File: config.mk
export PLATFORM = asap7
export DESIGN_NAME = gouram_trace_buffer
export DESIGN_NICKNAME = d
export VERILOG_FILES = /design/src/rtl/gouram_trace_pkg.sv /design/src/rtl/gouram_trace_fifo.sv /design/src/rtl/gouram_trace_buffer.sv
export SDC_FILE = /design/constraint.sdc
export NUM_CORES = 2
export LEC_CHECK = 0
export BUFFER_PORTS_ARGS = -buffer_cell BUFx2_ASAP7_75t_R
export CAP_MARGIN = 10
export CORE_ASPECT_RATIO = 2
export CORE_MARGIN = 1
export CORE_UTILIZATION = 45
export CORNER = BC
export DETAILED_ROUTE_END_ITERATION = 7
export GPL_TIMING_DRIVEN = 0
export HOLD_SLACK_MARGIN = 15.0
export SYNTH_ARGS = -nofsm -noshare
export SYNTH_HDL_FRONTEND = slang
export SYNTH_SLANG_ARGS = --single-unit
File: constraint.sdc
# times in ps, capacitances in fF
create_clock -name clk -period 806 [get_ports clk]
set_input_delay 161.2 -clock clk [delete_from_list [all_inputs] [get_ports clk]]
set_output_delay 161.2 -clock clk [all_outputs]
set_load 1 [all_outputs]
File: src/rtl/gouram_trace_pkg.sv
// rtl/gouram_trace_pkg.sv - shared state, flag and opcode definitions for the trace buffer
package gouram_trace_pkg;

  typedef enum logic [1:0] {
    IDLE,
    MEM_GNT,
    MEM_RESP
  } state_e;

  localparam int FLAG_MEM     = 0;
  localparam int FLAG_JUMP    = 1;
  localparam int FLAG_TIMEOUT = 2;

  localparam logic [6:0] OPC_LOAD  = 7'h03;
  localparam logic [6:0] OPC_STORE = 7'h23;

  function automatic int rec_width(input int iw, input int aw, input int tw);
    return 4 + iw + aw + 2 * tw;
  endfunction

endpackage

File: src/rtl/gouram_trace_fifo.sv
// rtl/gouram_trace_fifo.sv - show-ahead record FIFO with two ordered push ports (a before b)
module gouram_trace_fifo #(
  parameter int WIDTH = 8,
  parameter int DEPTH = 8
) (
  input  logic                     clk,
  input  logic                     rst,
  input  logic                     push_a_i,
  input  logic [WIDTH-1:0]         data_a_i,
  input  logic                     push_b_i,
  input  logic [WIDTH-1:0]         data_b_i,
  input  logic                     pop_i,
  output logic [WIDTH-1:0]         data_o,
  output logic                     full_o,
  output logic                     empty_o,
  output logic [$clog2(DEPTH):0]   level_o,
  output logic                     push_b_ok_o
);

  localparam int PW = $clog2(DEPTH);
  localparam int LW = PW + 1;
  localparam int SW = LW + 1;

  logic [WIDTH-1:0] mem_q [DEPTH];
  logic [PW-1:0]    wr_ptr_q, wr_ptr_d, wr_ptr_b, rd_ptr_q, rd_ptr_d;
  logic [LW-1:0]    level_q, level_d;
  logic [SW-1:0]    space;
  logic             pop_ok, acc_a, acc_b;

  // A pop in the same cycle frees its slot for an incoming push.
  always_comb begin
    pop_ok   = pop_i && (level_q != '0);
    space    = SW'(DEPTH) - SW'(level_q) + SW'(pop_ok);
    acc_a    = push_a_i && (space != '0);
    acc_b    = push_b_i && (space > SW'(acc_a));
    wr_ptr_b = wr_ptr_q + PW'(acc_a);
    wr_ptr_d = wr_ptr_b + PW'(acc_b);
    rd_ptr_d = rd_ptr_q + PW'(pop_ok);
    level_d  = level_q + LW'(acc_a) + LW'(acc_b) - LW'(pop_ok);
  end

  always_ff @(posedge clk) begin
    if (rst) begin
      wr_ptr_q <= '0;
      rd_ptr_q <= '0;
      level_q  <= '0;
    end else begin
      wr_ptr_q <= wr_ptr_d;
      rd_ptr_q <= rd_ptr_d;
      level_q  <= level_d;
      if (acc_a) mem_q[wr_ptr_q] <= data_a_i;
      if (acc_b) mem_q[wr_ptr_b] <= data_b_i;
    end
  end

  assign empty_o     = (level_q == '0);
  assign full_o      = (level_q == LW'(DEPTH));
  assign level_o     = level_q;
  assign push_b_ok_o = acc_b;
  assign data_o      = empty_o ? '0 : mem_q[rd_ptr_q];

endmodule

File: src/rtl/gouram_trace_buffer.sv
// rtl/gouram_trace_buffer.sv - timestamps retired fetches, pairs loads/stores with memory traffic, buffers records
module gouram_trace_buffer
  import gouram_trace_pkg::*;
#(
  parameter int INSTR_DATA_WIDTH = 32,
  parameter int DATA_ADDR_WIDTH  = 32,
  parameter int TIME_WIDTH       = 32,
  parameter int FIFO_DEPTH       = 8,
  parameter int MEM_TRACE_EN     = 1,
  parameter int MEM_TIMEOUT      = 255
) (
  input  logic                                 clk,
  input  logic                                 rst,
  input  logic                                 jump_done,
  input  logic                                 instr_rvalid,
  input  logic [INSTR_DATA_WIDTH-1:0]          instr_rdata,
  input  logic                                 data_mem_req,
  input  logic [DATA_ADDR_WIDTH-1:0]           data_mem_addr,
  input  logic                                 data_mem_grant,
  input  logic                                 data_mem_rvalid,
  output logic                                 trace_valid_o,
  input  logic                                 trace_ready_i,
  output logic [gouram_trace_pkg::rec_width(INSTR_DATA_WIDTH, DATA_ADDR_WIDTH, TIME_WIDTH)-1:0] trace_data_o,
  output logic [$clog2(FIFO_DEPTH):0]          fifo_level_o,
  output logic [15:0]                          drop_count_o
);

  localparam int REC_W = rec_width(INSTR_DATA_WIDTH, DATA_ADDR_WIDTH, TIME_WIDTH);
  localparam logic [15:0] WAIT_LIMIT = 16'(MEM_TIMEOUT);

  state_e                        state_q, state_d;
  logic [INSTR_DATA_WIDTH-1:0]   instr_q, instr_d;
  logic [DATA_ADDR_WIDTH-1:0]    mem_addr_q, mem_addr_d;
  logic [TIME_WIDTH-1:0]         now_q, now_d, t_start_q, t_start_d;
  logic                          jump_q, jump_d;
  logic [15:0]                   wait_q, wait_d, drop_q, drop_d;

  logic             push_a, push_b, push_b_ok, lost_instr;
  logic             accept, got_resp, timed_out, is_mem;
  logic             fifo_full, fifo_empty, pop;
  logic [3:0]       flags_a, flags_b;
  logic [REC_W-1:0] rec_a, rec_b;
  logic [1:0]       lost;
  logic [16:0]      drop_sum;

  assign is_mem = (MEM_TRACE_EN != 0) &&
                  ((instr_rdata[6:0] == OPC_LOAD) || (instr_rdata[6:0] == OPC_STORE));

  always_comb begin
    state_d    = state_q;
    instr_d    = instr_q;
    mem_addr_d = mem_addr_q;
    t_start_d  = t_start_q;
    jump_d     = jump_q | ((state_q != IDLE) & jump_done);
    wait_d     = wait_q;
    now_d      = now_q + TIME_WIDTH'(1);
    push_a     = 1'b0;
    push_b     = 1'b0;
    flags_a    = '0;
    flags_b    = '0;
    lost_instr = 1'b0;
    accept     = 1'b0;
    got_resp   = 1'b0;
    timed_out  = 1'b0;
    case (state_q)
      IDLE: accept = instr_rvalid;
      MEM_GNT: begin
        if (data_mem_req && data_mem_grant) begin
          mem_addr_d = data_mem_addr;
          wait_d     = '0;
          state_d    = MEM_RESP;
        end else if (wait_q == WAIT_LIMIT) begin
          timed_out = 1'b1;
        end else begin
          wait_d = wait_q + 16'd1;
        end
      end
      MEM_RESP: begin
        if (data_mem_rvalid) got_resp = 1'b1;
        else if (wait_q == WAIT_LIMIT) timed_out = 1'b1;
        else wait_d = wait_q + 16'd1;
      end
      default: state_d = IDLE;
    endcase

    // The completing record goes out on port a so a same-cycle fetch lands behind it.
    if (got_resp || timed_out) begin
      push_a                = 1'b1;
      flags_a[FLAG_MEM]     = got_resp;
      flags_a[FLAG_JUMP]    = jump_q | jump_done;
      flags_a[FLAG_TIMEOUT] = timed_out;
      state_d               = IDLE;
      accept                = instr_rvalid;
    end else if ((state_q != IDLE) && instr_rvalid) begin
      lost_instr = 1'b1;
    end

    if (accept) begin
      instr_d    = instr_rdata;
      t_start_d  = now_q;
      jump_d     = jump_done;
      mem_addr_d = '0;
      if (is_mem) begin
        state_d = MEM_GNT;
        wait_d  = '0;
      end else begin
        push_b             = 1'b1;
        flags_b[FLAG_JUMP] = jump_done;
      end
    end
  end

  assign rec_a = {flags_a, instr_q, mem_addr_q, t_start_q, now_q};
  assign rec_b = {flags_b, instr_rdata, {DATA_ADDR_WIDTH{1'b0}}, now_q, now_q};
  assign pop   = trace_valid_o & trace_ready_i;

  always_comb begin
    lost     = 2'(lost_instr) + 2'(push_a && fifo_full && !pop) + 2'(push_b && !push_b_ok);
    drop_sum = {1'b0, drop_q} + 17'(lost);
    drop_d   = drop_sum[16] ? 16'hFFFF : drop_sum[15:0];
  end

  always_ff @(posedge clk) begin
    if (rst) begin
      state_q    <= IDLE;
      instr_q    <= '0;
      mem_addr_q <= '0;
      t_start_q  <= '0;
      now_q      <= '0;
      jump_q     <= 1'b0;
      wait_q     <= '0;
      drop_q     <= '0;
    end else begin
      state_q    <= state_d;
      instr_q    <= instr_d;
      mem_addr_q <= mem_addr_d;
      t_start_q  <= t_start_d;
      now_q      <= now_d;
      jump_q     <= jump_d;
      wait_q     <= wait_d;
      drop_q     <= drop_d;
    end
  end

  gouram_trace_fifo #(
    .WIDTH (REC_W),
    .DEPTH (FIFO_DEPTH)
  ) u_fifo (
    .clk         (clk),
    .rst         (rst),
    .push_a_i    (push_a),
    .data_a_i    (rec_a),
    .push_b_i    (push_b),
    .data_b_i    (rec_b),
    .pop_i       (pop),
    .data_o      (trace_data_o),
    .full_o      (fifo_full),
    .empty_o     (fifo_empty),
    .level_o     (fifo_level_o),
    .push_b_ok_o (push_b_ok)
  );

  assign trace_valid_o = ~fifo_empty;
  assign drop_count_o  = drop_q;

endmodule

# After elaboration in Yosys (flattened, before gate mapping)
# Memories as Yosys holds them, arrays and structs flattened. A register that Yosys moved wholly into a read port is not among the register bits.
# Index checks and enable logic that the tools add are counted.
[op_classes]
n_eq_ne = 6
n_bitwise = 5
n_reduce_logical = 20
n_lt_le_gt_ge = 1
muxes = 37
addsub = 13
[ops]
columns = ["operator", "count"]
rows = [
  ["two-way mux 132 bit", 1],
  ["two-way mux 16 bit", 6],
  ["adder 32 x 1 -> 32 bit, second input constant", 1],
  ["one-hot mux 16 bit (2 select lines)", 1],
  ["two-way mux 1 bit", 21],
  ["adder 16 x 2 -> 17 bit", 1],
  ["adder 16 x 1 -> 16 bit, second input constant", 1],
  ["== test 16 x 8 -> 1 bit, second input constant", 1],
  ["adder 3 x 1 -> 3 bit", 3],
  ["adder 4 x 1 -> 4 bit", 2],
  ["logical AND 1 bit", 8],
  ["two-way mux 2 bit", 4],
  ["== test 7 x 2 -> 1 bit, second input constant", 1],
  ["== test 7 x 6 -> 1 bit, second input constant", 1],
  ["two-way mux 3 bit", 2],
  ["adder 5 x 1 -> 5 bit", 1],
  ["greater-than comparator 5 x 1 -> 1 bit", 1],
  ["nonzero test 5 bit", 1],
  ["subtractor 4 x 4 -> 5 bit, first input constant", 1],
  ["== test 4 bit, second input constant", 1],
  ["zero test 4 bit", 1],
  ["one-hot mux 2 bit (2 select lines)", 1],
  ["nonzero test 4 bit", 1],
  ["OR reduction 2 bit", 2],
  ["other kinds (14)", 18],
]
[word_totals]
wordCells = 94
ramBits = 1048
register_bits = 173
out_inout_bits = 153
n_memories = 1
[mem_list]
columns = ["name", "depth", "word_bits", "read_ports", "rd_ports_with_merged_regs", "write_ports", "line_no", "text"]
rows = [
  ["u_fifo.mem_q", 8, 131, 1, 1, 2, "gouram_trace_fifo.sv:24", "logic [WIDTH-1:0] mem_q [DEPTH];"],
]

# Depth between registers and ports, before layout
[depth]
word_depth = 14
mapped_depth = 20

# By module
# From an unflattened synthesis, not the netlist that was laid out.
[unflattened]
cells_unflattened = 7098
area_unflattened_um2 = 893.054
[by_module_without_submodules]
columns = ["module", "seq_area_each_um2", "instances", "cells_per_inst", "area_per_inst_um2"]
rows = [
  ["gouram_trace_fifo", 310.846, 1, 6234, 778.791],
  ["gouram_trace_buffer", 47.531, 1, 864, 114.263],
]

# Worst setup path after synthesis
# OpenSTA, ideal clock, no wires.
[synth_timing]
kind = "input -> register"
from = "input data_mem_req"
to = "register drop_q[1] (netlist: drop_count_o[1])"
setup_ps = 14.2
slack_ps = 175.6
stages = 18
required_ps = 791.8
arrival_ps = 616.2
n_path_buf = 2
cell_sequence = "NAND2x1 > NAND3x1 > AOI211x1 > OA21x2 > BUFx3 > NAND2x1 > FAx1 > INVx1 > OR2x2 > FAx1 > INVx1 > OR5x1 > OR5x1 > OR3x1 > OR2x2 > OR4x1 > BUFx2 > AOI21x1"
[synth_between]
elab_chain_cells = 13
elab_cells_between_ends = 19
cone_classes = "add/sub: 3; order compare: 1; mux: 7; reduce/logical: 8"
[synth_rtl]
columns = ["element", "line_no", "text"]
rows = [
  ["start, declared", "gouram_trace_buffer.sv:17", "input logic data_mem_req,"],
  ["logical AND 1 bit (*)", "gouram_trace_buffer.sv:68", "if (data_mem_req && data_mem_grant) begin"],
  ["two-way mux 1 bit (*)", "gouram_trace_buffer.sv:68", ""],
  ["one-hot mux 1 bit (2 select lines) (*)", "gouram_trace_buffer.sv:65", "case (state_q)"],
  ["logical OR 1 bit (*)", "gouram_trace_buffer.sv:87", "if (got_resp || timed_out) begin"],
  ["two-way mux 1 bit", "gouram_trace_buffer.sv:87", ""],
  ["logical AND 1 bit", "gouram_trace_fifo.sv:34", "acc_a = push_a_i && (space != '0);"],
  ["greater-than comparator 5 x 1 -> 1 bit", "gouram_trace_fifo.sv:35", "acc_b = push_b_i && (space > SW'(acc_a));"],
  ["logical AND 1 bit", "gouram_trace_fifo.sv:35", ""],
  ["zero test 1 bit", "gouram_trace_buffer.sv:118", "lost = 2'(lost_instr) + 2'(push_a && fifo_full && !pop) + 2'(push_b && !push_b_ok);"],
  ["logical AND 1 bit", "gouram_trace_buffer.sv:118", ""],
  ["adder 2 x 1 -> 2 bit (*)", "gouram_trace_buffer.sv:118", ""],
  ["adder 16 x 2 -> 17 bit (*)", "gouram_trace_buffer.sv:119", "drop_sum = {1'b0, drop_q} + 17'(lost);"],
  ["two-way mux 16 bit (*)", "gouram_trace_buffer.sv:120", "drop_d = drop_sum[16] ? 16'hFFFF : drop_sum[15:0];"],
  ["end signal, assigned", "gouram_trace_buffer.sv:141", "drop_q <= drop_d;"],
  ["end, declared", "gouram_trace_buffer.sv:36", "logic [15:0] wait_q, wait_d, drop_q, drop_d;"],
]
# Every way passes the cells marked *; elsewhere a longest branch is shown, timed or not.
# A chain may end at the register's enable or synchronous reset.

# Worst setup path in the final report
[layout_timing]
from = "input data_mem_req"
to = "register drop_q[7] (netlist: drop_count_o[7])"
# The elaborated chain is that of the path after synthesis.

==> reports/results.tsv <==
stage	metric	value	unit
yosys	synth.distinct_cells	46	
timing	setup_slack	150	ps
critical_path	cp-start-kind	input pin	
pwr	total_power	6.99	mW
clocking	clkLatencyLatePin	89	ps
timing	tns	0	ps
timing	hold_ws	34.8	ps
critical_path	crit_type	in2reg	
drt	via_per_inst	9.43	
finish	fillers	10429	
timing	fmax	1520	MHz
timing	rsz0062_at_grt	no	
clocking	cts_tree	done	
finish	drive_above_1_share	33.9	%
timing	worstMarginPinSlew	142	ps
min_path	min_path_type	reg2reg	
yosys	syn-cell-area	891	um2
yosys	synth_common_cells	DFFHQNx1 (1221), OA211x2 (949), INVx1 (831)	
timing	finalCritPeriodShare	81.4	%
yosys	synth_area_leaders	DFFHQNx1 (40%), OA211x2 (12%), NAND2x1 (6.7%)	
yosys	yosys.area.top_type	DFFHQNx1	
clocking	cts_root_buf	BUFx16f	
pwr	p_per_area	7310	nW/um2
yosys	synth_most_common_cell	DFFHQNx1	
global_routing	grt_max_degree	29	
critical_path	critPathMaxFanout	10	
placement	io_buffers	204	
die	core	1970	um2
die	io_pins	225	
drt	drtIter0Drc	2362	
timing	hold_viol	0	
timing	slew_viol_final	0	
yosys	ys.flop_type	DFFHQNx1	
job	cap_violations	0	
die	floorplan.rows	232	
clocking	cts_setup_buffers	0	
yosys	yosysSeqAreaShare	40.0	%
finish	final_net_count	7386	
critical_path	cp.arrival	727	ps
placement	dp_slack	76.3	ps
finish	syn_to_final_growth	7.30	%
placement	dp_hpwl	27400	um
pwr	ir_worst_vdd	0.00434	V
die	die_width	33.5	um
critical_path	worstSetupEndpointType	flip-flop	
drt	ant_nets	0	
timing	fin_skew	15.1	ps
yosys	yosys_warnings	1	
clocking	numCtsBuffers	56	
clocking	clk_pin_slew	16	ps
clocking	ctsHoldBuffers	0	
drt	route.detailed.drc	0	
drt	firstDrtPassIters	8	
timing	relSlewSlack	55.8	%
yosys	ys_ff_latch	1221	
yosys	avgSynthCellArea	0.126	um2
global_routing	grt_pass1_wl	47100	um
finish	num_antenna_cells	0	
timing	setup_viol	0	
pwr	leakagePower	657	nW
die	die_y	64.9	um
clocking	cts_buffer_depth	3	
finish	stdcell_area	956	um2
outcome	status	finished clean	
yosys	synthCells	7049	
global_routing	grt_use_total	19.0	%
placement	place.gp.congestion	0.693	
clocking	cts.htree.levels	2	
die	dieArea	2170	um2
die	start_util	45.3	%
drt	wl_per_cell	4.54	um
yosys	synthArstFlopShare	0	%
global_routing	first_global_vias	63300	
placement	place_area	923	um2
yosys	synthesis.nets	7124	
critical_path	crit_required	877	ps
timing	layout_min_cycle_time	656	ps
drt	wirelength	36100	um
global_routing	grt_overflow	0	
clocking	cts_resized	0	
drt	vias	74854	
clocking	clkSinkCount	1221	
yosys	synth_top_cell_area_share	40.0	%
-- worst max-delay path, stage by stage --
cell and delay (ps):
BUFx2 11, NAND2x1 15, NAND3x1 34, AOI211x1 64
OA21x2 37, BUFx3 23, NAND2x1 26, FAx1 37
INVx1 13, OR2x2 21, FAx1 27, INVx1 13
OR5x1 45, OR5x1 43, OR3x1 31, OR2x2 27
OR4x1 37, BUFx2 35, AOI21x1 12
-- kinds of logic after synthesis --
kind of cell,count (synthesis),synth area share [%]
AO/OA/AOI/OAI,2487,32.1
XOR/XNOR,22,0.398
buffers and inverters,1589,10.4
flip-flops,1221,40.0
adder cells (fa/ha/maj),3,0.0687
AND/OR/NAND/NOR,1726,17.1
other,1,0.00491
-- final timing paths --
kind | endpoint | slack (ps) | startpoint | cells after the start
worst max-delay path | drop_count_o[7] | 150 | data_mem_req | 19
worst min-delay path | u_fifo.mem_q[5][47] | 35 | u_fifo.mem_q[5][47] | 1
worst max register to register | drop_count_o[7] | 183 | wait_q[1] | 18
worst min register to register | u_fifo.mem_q[5][47] | 35 | u_fifo.mem_q[5][47] | 1
-- stage by stage --
stage               utilization (%)  instances
finish                         48.6       7936
global route                   48.6       7936
floorplan                         -       7049
detailed placement             46.9       7834
global placement               46.9       7834
CTS                            48.6       7936
-- per-layer routing --
layer / wire [um] / track usage (%) / vias up / share of wire (%)
M5: 2910 / 9.31 / 40 / 8.1
M1: - / - / 25029 / -
M2: 9650 / 32.4 / 42072 / 27
M3: 19800 / 45.5 / 6411 / 55
M7: 3 / 0.0126 / - / 0.0083
M4: 3650 / 4.43 / 1295 / 10
M6: 22 / 0 / 7 / 0.061
-- cells in the final DEF (no fill, tap or decap), drive strengths merged --
cell     netlist  routed
OA211        949     949
OR2           63      63
AOI22         21      21
OR4           21      21
OAI22         17      17
AOI221         1       1
BUF          758    1051
AND2          85      85
INV          831     843
NAND2        687     687
AO31           1       1
AOI21        180     180
AND3         211     211
OA21         196     196
XOR2           2       2
AND4           5       5
OA22          62      62
NAND3          2       2
FA             3       3
DFFHQN      1221    1221
OA31           2       2
AO21         555     555
AOI211         5       5
AO22          54      54
NOR2         289     289
CKINVDC        0       1
OR5           15      15
OR3          343     343
AND5           4       4
XNOR2         20      20
TIELO          1       1
OAI21        101     101
AO32         107     107
AO211         38      38
AO221        198     198
NOR3           1       1
-- report_power, final --
part           internal [mW]  total, mW  switching [mW]
Sequential              2.77       2.95           0.182
Combinational          0.974       1.98            1.01
Clock                   1.19       2.06           0.866
Total                   4.94       6.99            2.05
-- sequential cells by signal, indices dropped and copies added, names as in the netlist --
name             cells
u_fifo.mem_q      1048
instr_q             32
mem_addr_q          32
now_q               32
t_start_q           32
drop_count_o        16
wait_q              16
u_fifo.level_o       4
u_fifo.rd_ptr_q      3
u_fifo.wr_ptr_q      3
state_q              2
jump_q               1
-- area by class of cell --
class / count / area [um2] / share of cell area [%]
plain buffers: 758 / 56.4 / 5.90
tie cells: 1 / 0.0437 / 0.00457
repair buffers: 204 / 14.9 / 1.56
multi-input cells: 4238 / 442 / 46.3
clock buffers: 89 / 31.8 / 3.33
inverters: 831 / 36.3 / 3.80
clock inverters: 13 / 1.40 / 0.146
flip-flops and latches: 1221 / 356 / 37.2
well taps: 581 / 16.9 / 1.77
Note: power is estimated with default switching activity, not from simulation.
